### config.mk
export PLATFORM = asap7
export DESIGN_NAME = circuit_sweep_ctrl
export DESIGN_NICKNAME = d
export VERILOG_FILES = /design/src/rtl/circuit_sweep_ctrl.sv
export SDC_FILE = /design/constraint.sdc
export NUM_CORES = 1
export LEC_CHECK = 0
export BUFFER_PORTS_ARGS = -buffer_cell BUFx4_ASAP7_75t_R
export CAP_MARGIN = 40
export CORE_ASPECT_RATIO = 1.25
export CORE_UTILIZATION = 55
export CORNER = BC
export CTS_BUF_LIST = BUFx16f_ASAP7_75t_R
export CTS_CLUSTER_DIAMETER = 20
export DETAILED_ROUTE_END_ITERATION = 10
export PLACE_DENSITY = 0.81
export SETUP_SLACK_MARGIN = 2.0
export SYNTH_ARGS = -nofsm -noshare
export SYNTH_HDL_FRONTEND = slang
export SYNTH_SLANG_ARGS = --single-unit
export TNS_END_PERCENT = 5
### constraint.sdc
# times in ps, capacitances in fF
create_clock -name clk -period 270 [get_ports clk]
set_clock_uncertainty 20 [all_clocks]
set_input_delay 27 -clock clk [delete_from_list [all_inputs] [get_ports clk]]
set_output_delay 27 -clock clk [all_outputs]
set_load 5 [all_outputs]
### src/rtl/circuit_sweep_ctrl.sv
// circuit_sweep_ctrl
//
// Drives all 16 input vectors of a four-input gate circuit in ascending
// order. Each vector is held for SETTLE cycles and then E is sampled for one
// cycle. The block builds the 16-entry truth table and a running count of
// ones. Results hold until the next accepted start.
//
// Optional feature: define CIRCUIT_SWEEP_CHECK_EN to compare the captured
// table against EXPECTED on completion. When the macro is undefined,
// mismatch and mismatch_mask are tied to 0.
//
// Parameters
//   SETTLE         cycles each vector is held before E is sampled (1..15)
//   EXPECTED       golden truth table, bit i = E for vector i
// Ports
//   clk            rising-edge clock
//   rst            asynchronous active-high reset
//   start          sweep request, sampled only in idle
//   e_in           E output of the driven circuit
//   vec            vector to the circuit {A, B, C, D}
//   busy           high while vectors are being settled and sampled
//   done           one-cycle completion pulse
//   table_out      captured truth table
//   ones           number of ones captured so far (0..16)
//   mismatch       table_out differs from EXPECTED, valid from done onward
//   mismatch_mask  table_out ^ EXPECTED, registered at completion
module circuit_sweep_ctrl #(
  parameter int unsigned SETTLE   = 1,
  parameter logic [15:0] EXPECTED = 16'h0301
) (
  input  logic        clk,
  input  logic        rst,
  input  logic        start,
  input  logic        e_in,
  output logic [3:0]  vec,
  output logic        busy,
  output logic        done,
  output logic [15:0] table_out,
  output logic [4:0]  ones,
  output logic        mismatch,
  output logic [15:0] mismatch_mask
);

  localparam logic [3:0] SettleLast = 4'(SETTLE - 1);

  typedef enum logic [1:0] {StIdle, StSettle, StSample, StDone} state_e;

  state_e      state;
  logic [3:0]  cnt;
  logic [15:0] table_cap;

  // Table as it will look after the current sample is written. This lets the
  // completion compare include the final bit in the same edge.
  always_comb begin
    table_cap      = table_out;
    table_cap[vec] = e_in;
  end

  always_ff @(posedge clk or posedge rst) begin
    if (rst) begin
      state         <= StIdle;
      vec           <= '0;
      cnt           <= '0;
      busy          <= 1'b0;
      done          <= 1'b0;
      table_out     <= '0;
      ones          <= '0;
`ifdef CIRCUIT_SWEEP_CHECK_EN
      mismatch      <= 1'b0;
      mismatch_mask <= '0;
`endif
    end else begin
      unique case (state)
        StIdle: begin
          if (start) begin
            state         <= StSettle;
            vec           <= '0;
            cnt           <= '0;
            busy          <= 1'b1;
            table_out     <= '0;
            ones          <= '0;
`ifdef CIRCUIT_SWEEP_CHECK_EN
            mismatch      <= 1'b0;
            mismatch_mask <= '0;
`endif
          end
        end
        StSettle: begin
          if (cnt == SettleLast) begin
            state <= StSample;
          end else begin
            cnt <= cnt + 4'd1;
          end
        end
        StSample: begin
          table_out <= table_cap;
          ones      <= ones + {4'd0, e_in};
          if (vec == 4'hf) begin
            // vec is left at 15; it never wraps inside a sweep.
            state         <= StDone;
            busy          <= 1'b0;
            done          <= 1'b1;
`ifdef CIRCUIT_SWEEP_CHECK_EN
            mismatch_mask <= table_cap ^ EXPECTED;
            mismatch      <= |(table_cap ^ EXPECTED);
`endif
          end else begin
            state <= StSettle;
            vec   <= vec + 4'd1;
            cnt   <= '0;
          end
        end
        StDone: begin
          done  <= 1'b0;
          state <= StIdle;
        end
        default: state <= StIdle;
      endcase
    end
  end

`ifndef CIRCUIT_SWEEP_CHECK_EN
  assign mismatch      = 1'b0;
  assign mismatch_mask = '0;
`endif

endmodule
==> impl_metrics.yaml, run 1 <==
placement:
  dp_slack_ps: 63.5
  numPortBuffers: 30
  hpwl_um: 418
  place_congestion: 0.519
route:
  wl_m2_um: 163
  totalWireLength_um: 541
  detail_route.iter0.violations: 49
  num_vias: 2130
  wl_m3_um: 299
  drtAntennaViolNets: 0
  remaining_drc_errors: 0
  dr.pass1.iters: 2
  wl_per_cell_um: 1.63
  dr_wl_m4_um: 53
  via_per_inst: 6.44
synth:
  yosysWarnings: 1
  yosys.cell_types.count: 32
  synthSimpleGateAreaFrac: 0.175
  synth.yosys.seq_area_share: 0.437
  synth_xor_area_frac: 0
  synthCells: 212
  yosysTopAreaCell: "DFFASRHQNx1"
  syn_avg_cell_area_um2: 0.135
  synth_top_area_frac: 0.437
  netlist_top_cells_area: "DFFASRHQNx1, OAI22x1, OA21x2, BUFx2, INVx1"
  synth_seq_cells: 33
  synth-compound-area-share: 0.248
  netlist_area_um2: 28.6
  synth_fa_ha_area_frac: 0
  synth_comb_area_leader: "compound AO/OA/AOI/OAI gates"
timing:
  worst_pin_slew_ps: 119
  slew_violations: 0
  final.setup.tns_ps: 0
  hold_violations: 0
  setup_viol: 0
  fin_crit_sh: 0.825
  layout_setup_ws_ps: 47.2
  slew_headroom: 0.627
  fmax_mhz: 4490
  rsz0062_at_grt: "no"
  layout_min_cycle_time_ps: 223
global_routing:
  grt_overflow_total: 0
  first_global_vias: 1955
  grt_pass1_wl_um: 889
  grt_max_degree: 23
  track_usage: 0.0833
worst_setup_path:
  worst_setup_path_start_kind: "flip-flop"
  critical_path_arrival_ps: 176
  cp-end-kind: "output pin"
  crit_path_start: "vec[3]"
  r2r-start: "vec[0]"
  cp_slowest_stage_delay_ps: 75
  path_class: "reg2out"
  crit_chain: "INVx1 > BUFx4"
  worst-path-stages: 2
  crit_family: "flip-flops"
  critical_path_buf_inv_count: 2
  r2r-end: "cnt[1]"
  crit_required_ps: 223
  r2r_cells: 4
  cp_max_fo: 15
  r2r_slack_ps: 61
  crit_path_top_delay_cell: "DFFASRHQNx1"
cells_and_area:
  fillers: 268
  multi_input_area_um2: 12.1
  n_antenna_cell: 0
  final_util: 0.699
  nets: 276
  drive_above_1_share: 0.256
  layout_common_cells: "INVx1, DFFASRHQNx1, TIEHIx1, BUFx4, OA21x2"
  syn_to_final_growth_pct: 22.8
  seq_area_um2: 12.5
die:
  coreArea_um2: 50.3
  io_pins: 48
  start_util: 0.569
  placementRows: 29
  dieArea_um2: 85.1
  die_w_um: 8.45
  die_h_um: 10.1
job:
  max_cap_violations: 0
pwr:
  ir_drop_v: 0.00568
  p_leak_nw: 16.8
  powerDensity_nw_per_um2: 25300
clock_network:
  cts.clk_slew.worst_paths_ps: 8
  root_buffer: "BUFx16f"
  clock_sinks: 33
  cts_buffer_depth: 2
  htreeDepth: 2
  cts_setup_buffers: 0
  cts_buffers: 5
  cts_resized: 0
  cts_hold_buf: 0
  clk_latency_ps: 31
  cts_tree: "done"
status:
  status: "finished, final reports clean"
hold_path:
  whs_endpoint: "vec[3]"
  whs_path_depth: 3
  hold_class: "in2reg"
  min_from: "start"
## routing by layer
| metal | global-route usage | vias up | share of wire |
|---|---|---|---|
| M1 | - | 782 | - |
| M3 | 0.184 | 151 | 0.55 |
| M6 | 0 | 0 | 0 |
| M4 | 0.0301 | 35 | 0.098 |
| M5 | 0.0292 | 0 | 0.044 |
| M7 | 0 | - | 0 |
| M2 | 0.161 | 1162 | 0.30 |
## worst max path at each step
stage | end | slack [ps]
6_report | vec[3] | 47
5_1_grt | vec[3] | 41
4_1_cts | vec[3] | 49
3_5_place_dp | cnt[1] | 63
3_3_place_gp | cnt[1] | 67
2_1_floorplan | vec[0] | 92
## power breakdown
part / internal [mW] / switching (mW) / leakage (nW) / total, mW
Combinational: 0.173 / 0.249 / 11.7 / 0.422
Sequential: 0.167 / 0.0506 / 3.41 / 0.217
Clock: 0.170 / 0.0778 / 1.68 / 0.248
## registers in the layout (all words and copies together) (netlist names)
signal     count
vec            4
done           1
table_out     16
ones           5
busy           1
cnt            4
state          2
## final cells by class
cell class                      count  area share
Multi-Input combinational cell    114       0.344
Tie cell                           50      0.0622
Clock inverter                      3     0.00373
Timing Repair Buffer               33      0.0946
Tap cell                           58      0.0481
Sequential cell                    33       0.356
Inverter                           35      0.0456
Clock buffer                        5      0.0456
## tightest hold or removal path, delay by kind of cell
kind                   cells  cell delay (ps)
and+or+nand+nor            1               20
buffers and inverters      1               16
AOI/OAI and AO/OA          1                7
## per-stage QoR
stage,power (mW),std cells,cell area (um^2),hold slack [ps]
after floorplan,0.600,260,30.7,17.2
after global placement,0.636,323,33.4,18.3
after detailed placement,0.638,323,33.4,18.5
after CTS,0.888,331,35.2,8.03
after global routing,0.912,331,35.2,8.65
final,0.888,331,35.2,8.38
## cells in the mapped netlist
cell type	number
NAND2x1	8
OR3x1	6
OAI21x1	4
OA211x2	1
AO32x1	1
AND5x1	2
AOI221x1	1
OR5x1	1
BUFx6f	3
NOR2x1	3
NAND2x2	1
BUFx3	4
OR2x2	1
AND4x1	8
OA21x2	18
OR3x2	2
AND3x1	13
AO21x1	13
OAI22x1	15
OR4x1	4
AO221x1	1
TIEHIx1	1
INVx1	30
AO22x1	2
AND2x2	3
AOI21x1	4
BUFx2	21
AOI22x1	1
AND4x2	1
INVx2	5
TIELOx1	1
DFFASRHQNx1	33
## kinds of logic after synthesis
kind of cell / after synthesis
AOI/OAI and AO/OA: 61
other: 2
DFF: 33
buffers and inverters: 63
and+or+nand+nor: 53
Power figures use the tool's default switching activity.
==> run 2: changes to the inputs <==
Settings changed: ABC_AREA set to 1, PLACE_DENSITY 0.81 to 0.8.
Clock period 270 ps to 210 ps, I/O delays scaled along.
==> run 2 against run 1 <==
Effect of this change:
- via count decreased by 3.8%
- sequential cell count stayed put
- combinational power up 32%
- design area is 12% higher
- critical endpoint is now cnt[1]
- global-route usage decreased by 0.75 points
- utilization up 0.19 points
- worst hold slack worse by 6.8 ps
- wire length fell by 0.37%
- clock power rose by 32%
- largest cell class is now multi-input gates
- area after synthesis increased by 10%
- non-clock buffer count rose by 10
==> impl_metrics.yaml, run 2 <==
cells_and_area:
  nets: 313
  syn_to_final_growth_pct: 24.6
  multi_input_area_um2: 14.8
  layout_common_cells: "INVx1, DFFASRHQNx1, TIEHIx1, BUFx4, OAI21x1"
  largest_register_ffs: 16
  drive_above_1_share: 0.284
  largest-register: "table_out"
  largestRegisters: "table_out (16), ones (5)"
  n_antenna_cell: 0
  layout_commonest_cell: "INVx1"
  finalInstanceArea_um2: 39.3
  fillers: 298
  seq_area_um2: 12.5
synth:
  yosysTopAreaCell: "DFFASRHQNx1"
  netlist_top_cells_area: "DFFASRHQNx1, OAI21x1, NAND3x1, AND2x2, NAND2x1"
  netlist_area_um2: 31.5
  synth.yosys.seq_area_share: 0.397
  yosysWarnings: 1
  synth_top_area_frac: 0.397
  synthCells: 235
  async_flop_share: 1.00
  syn_avg_cell_area_um2: 0.134
  synth_common_cells: "INVx1, DFFASRHQNx1, OAI21x1, BUFx2"
  synth-main-ff-cell: "DFFASRHQNx1"
  synth_seq_cells: 33
  yosysMostFrequentCell: "INVx1"
  yosys.cell_types.count: 30
clock_network:
  clk_latency_ps: 31
  cts.clk_slew.worst_paths_ps: 8
  clock_sinks: 33
  cts_buffers: 5
  cts_resized: 0
  cts_tree: "done"
  root_buffer: "BUFx16f"
  htreeDepth: 2
  cts_buffer_depth: 2
route:
  num_vias: 2048
  detail_route.iter0.violations: 18
  drtAntennaViolNets: 0
  remaining_drc_errors: 0
  dr.pass1.iters: 3
  totalWireLength_um: 539
  via_per_inst: 5.51
  wl_per_cell_um: 1.45
global_routing:
  first_global_vias: 2021
  grt_pass1_wl_um: 896
  grt_overflow_total: 0
  track_usage: 0.0758
  grt_max_degree: 34
worst_setup_path:
  r2r-start: "state[1]"
  r2r-end: "cnt[1]"
  crit_required_ps: 215
  path_class: "reg2reg"
  crit_path_start: "state[1]"
  critical_path_arrival_ps: 207
  worst_setup_path_start_kind: "flip-flop"
  r2r_cells: 7
  cp-end-kind: "flip-flop"
  cp_max_fo: 15
  r2r_slack_ps: 8
  crit_end: "cnt[1]"
placement:
  numPortBuffers: 30
  dpl_cell_area_um2: 37.0
  hpwl_um: 415
  place_congestion: 0.499
pwr:
  powerDensity_nw_per_um2: 29600
  ir_drop_v: 0.00777
  finalPower_mw: 1.16
  p_leak_nw: 20.8
timing:
  final.setup.tns_ps: 0
  slew_headroom: 0.763
  fin_crit_sh: 0.960
  rsz0062_at_grt: "yes"
  hold_violations: 0
  layout_min_cycle_time_ps: 202
  worst_pin_slew_ps: 75.9
  slew_violations: 0
  fmax_mhz: 4960
  setup_viol: 0
job:
  max_cap_violations: 0
die:
  dieArea_um2: 91.7
  die_h_um: 10.5
  coreArea_um2: 56.0
  die_w_um: 8.77
  placementRows: 31
  start_util: 0.562
  io_pins: 48
hold_path:
  hold_class: "in2async"
status:
  status: "finished, final reports clean"
==> run 2: logic make-up after synthesis <==
logic type,Yosys count,synth area share
AOI/OAI and AO/OA,61,0.215
buffers and inverters,64,0.130
and+or+nand+nor,72,0.240
xor gates and xnor gates,3,0.0153
DFF,33,0.397
other,2,0.00278
==> run 2: area by class of cell <==
| type | instances | area share |
|---|---|---|
| multi-input cells | 136 | 0.377 |
| inverters | 40 | 0.0490 |
| repair buffers | 43 | 0.108 |
| flip-flops and latches | 33 | 0.319 |
| tie cells | 50 | 0.0557 |
| well taps | 62 | 0.0460 |
| clock inverters | 3 | 0.00446 |
| clock buffers | 5 | 0.0408 |
==> run 2: worst max-delay path: stages (launching register included) <==
cell	delay, ps
DFFASRHQNx1	56
BUFx6f	26
INVx2	20
NOR2x1	18
INVx1	20
NOR2x1	12
NAND2x1	11
OAI21x1	9
==> run 2: timing repair <==
action                                 CTS  global route
setup endpoints to repair                0            11
endpoints found under the hold margin    1             0
setup buffers                            0             5
hold buffers                             1             0
==> run 2: worst min path at each step <==
stage	slack, ps	end
after global placement	18	table_out[12]
after global routing	4	table_out[7]
after floorplan	11	state[0]
after detailed placement	18	table_out[4]
after CTS	3	table_out[7]
final	2	table_out[7]
==> run 2: through the flow <==
stage / std cells / worst slack [ps] / hold WS [ps] / util
floorplan: 283 / 11.1 / 10.7 / -
global placement: 358 / 6.03 / 18.0 / 0.660
detailed placement: 358 / 4.28 / 18.4 / 0.660
CTS: 367 / 2.03 / 2.76 / 0.693
global route: 372 / 1.07 / 3.78 / 0.701
finish: 372 / 8.37 / 1.59 / 0.701
==> run 2: layer usage <==
layer | routed length [um] | share of wire | global-route usage | vias to the layer above
M5 | 24 | 0.045 | 0.0311 | 0
M4 | 48 | 0.089 | 0.0287 | 32
M3 | 289 | 0.54 | 0.170 | 101
M1 | - | - | - | 820
M6 | 0 | 0 | 0 | 0
M2 | 177 | 0.33 | 0.138 | 1095
M7 | 0 | 0 | 0 | -
==> run 2: report_power, final <==
| group | switching (mW) | internal [mW] |
|---|---|---|
| sequential | 0.0613 | 0.217 |
| clock | 0.106 | 0.221 |
| combinational | 0.350 | 0.207 |
==> run 3: changes to the inputs <==
Settings changed: ABC_AREA 1 to unset, CORE_ASPECT_RATIO 1.25 to 0.75, PLACE_DENSITY 0.8 to 0.81.
==> run 3 against run 2 <==
Effect of this change:
- maximum frequency up 0.78%
- critical path depth down 4
- setup slack improved by 1.6 ps
- first-iteration DRC count increased to 3.5 times the previous value
- cell count shrank 13%
- combinational power grew 4.5%
- wire length grew 6.7%
- design area down 9.8%
- worst hold slack improved by 0.39 ps
- critical path type is now reg2out
- critical endpoint is now vec[3]
- largest cell class is now sequential cells
- largest power group unchanged
==> impl_metrics.yaml, run 3 (synthesis results as in run 1) <==
status:
  status: "finished, final reports clean"
cells_and_area:
  largest_register_ffs: 16
  fillers: 258
  largestRegisters: "table_out (16), ones (5)"
  nets: 282
  syn_to_final_growth_pct: 23.7
  instances_no_fill: 323
  drive_above_1_share: 0.283
  layout_common_cells: "DFFASRHQNx1, TIEHIx1, INVx1, BUFx4, OA21x2"
  largest-register: "table_out"
  n_antenna_cell: 0
route:
  detail_route.iter0.violations: 63
  dr_wl_m4_um: 84
  remaining_drc_errors: 0
  wl_m3_um: 261
  num_vias: 2180
  via_per_inst: 6.75
  wl_m2_um: 214
  totalWireLength_um: 575
  wl_per_cell_um: 1.78
  dr.pass1.iters: 4
  drtAntennaViolNets: 0
pwr:
  p_leak_nw: 17.7
  ir_drop_v: 0.0134
  powerDensity_nw_per_um2: 33300
die:
  coreArea_um2: 49.1
  die_w_um: 10.3
  dieArea_um2: 85.2
  start_util: 0.583
  die_h_um: 8.25
  placementRows: 22
  io_pins: 48
clock_network:
  cts.clk_slew.worst_paths_ps: 8
  htreeDepth: 2
  cts_hold_buf: 0
  cts_resized: 0
  cts_setup_buffers: 0
  root_buffer: "BUFx16f"
  clk_latency_ps: 32
  cts_tree: "done"
  clock_sinks: 33
  cts_buffers: 5
  cts_buffer_depth: 2
worst_setup_path:
  worst_setup_path_start_kind: "flip-flop"
  r2r-start: "state[0]"
  cp-end-kind: "output pin"
  r2r_cells: 4
  path_class: "reg2out"
  crit_required_ps: 169
  cp_max_fo: 12
  r2r_slack_ps: 19
  critical_path_arrival_ps: 159
  r2r-end: "cnt[1]"
timing:
  layout_min_cycle_time_ps: 200
  final.setup.tns_ps: 0
  hold_violations: 0
  worst_pin_slew_ps: 75.1
  fin_crit_sh: 0.953
  setup_viol: 0
  fmax_mhz: 5000
  rsz0062_at_grt: "no"
  slew_headroom: 0.765
  slew_violations: 0
hold_path:
  min_from: "start"
  whs_endpoint: "vec[3]"
  hold_class: "in2reg"
  whs_path_depth: 3
global_routing:
  track_usage: 0.0848
  grt_pass1_wl_um: 926
  grt_max_degree: 34
  first_global_vias: 1895
  grt_overflow_total: 0
job:
  max_cap_violations: 0
placement:
  hpwl_um: 426
  numPortBuffers: 30
  place_congestion: 0.539
  placed_cells: 315
==> run 3: cell types whose count changed in the layout (fill, tap and decap cells not counted), moves of 6 or more <==
cell / change
OAI22x1: +11
NOR2x1: -12
AND3x1: +12
AND2x2: -15
NAND2x1: -10
OAI21x1: -25
OA21x2: +17
OR3x1: +6
AND4x1: +8
NAND3x1: -11
==> run 3: worst max-delay path by stage <==
stage	startpoint	to
floorplan	vec[1]	vec[0]
global placement	vec[1]	vec[0]
detailed placement	state[0]	cnt[1]
CTS	vec[3]	vec[3]
global route	vec[3]	vec[3]
finish	vec[3]	vec[3]
==> run 3: worst max-delay path: stages (launching register included) <==
cell         delay, ps
DFFASRHQNx1         53
BUFx6f              23
INVx1               20
BUFx4               28
==> run 3: layout make-up <==
| type | instances | area, um^2 | area share |
|---|---|---|---|
| Sequential cell | 33 | 12.5 | 0.353 |
| Multi-Input combinational cell | 114 | 12.1 | 0.342 |
| Timing Repair Buffer | 39 | 3.91 | 0.110 |
| Tie cell | 50 | 2.19 | 0.0618 |
| Clock buffer | 5 | 1.60 | 0.0453 |
| Inverter | 35 | 1.60 | 0.0453 |
| Tap cell | 44 | 1.28 | 0.0362 |
| Clock inverter | 3 | 0.204 | 0.00577 |
==> run 3: per-stage QoR <==
| stage | setup slack (ps) | hold WS [ps] | power [mW] | area [um^2] | utilization |
|---|---|---|---|---|---|
| finish | 9.94 | 1.98 | 1.18 | 35.4 | 0.721 |
| global route | 8.15 | 1.80 | 1.21 | 35.4 | 0.721 |
| CTS | 12.1 | 1.08 | 1.17 | 35.4 | 0.721 |
| detailed placement | 25.9 | 18.7 | 0.842 | 33.6 | 0.684 |
| global placement | 29.8 | 18.4 | 0.838 | 33.6 | 0.684 |
| floorplan | 32.1 | 15.7 | 0.772 | 30.7 | - |
==> run 3: metal layers <==
metal	global-route usage	vias up	part of all wire
M6	0	0	0
M1	-	794	-
M2	0.213	1168	0.37
M3	0.149	190	0.45
M5	0.0203	0	0.028
M7	0	-	0
M4	0.0336	28	0.15
==> run 3: where the power goes <==
group	leakage (nW)	switching [mW]	internal, mW	total, mW
registers	3.41	0.0513	0.214	0.265
clock network	1.76	0.108	0.222	0.330
logic	12.5	0.344	0.238	0.582
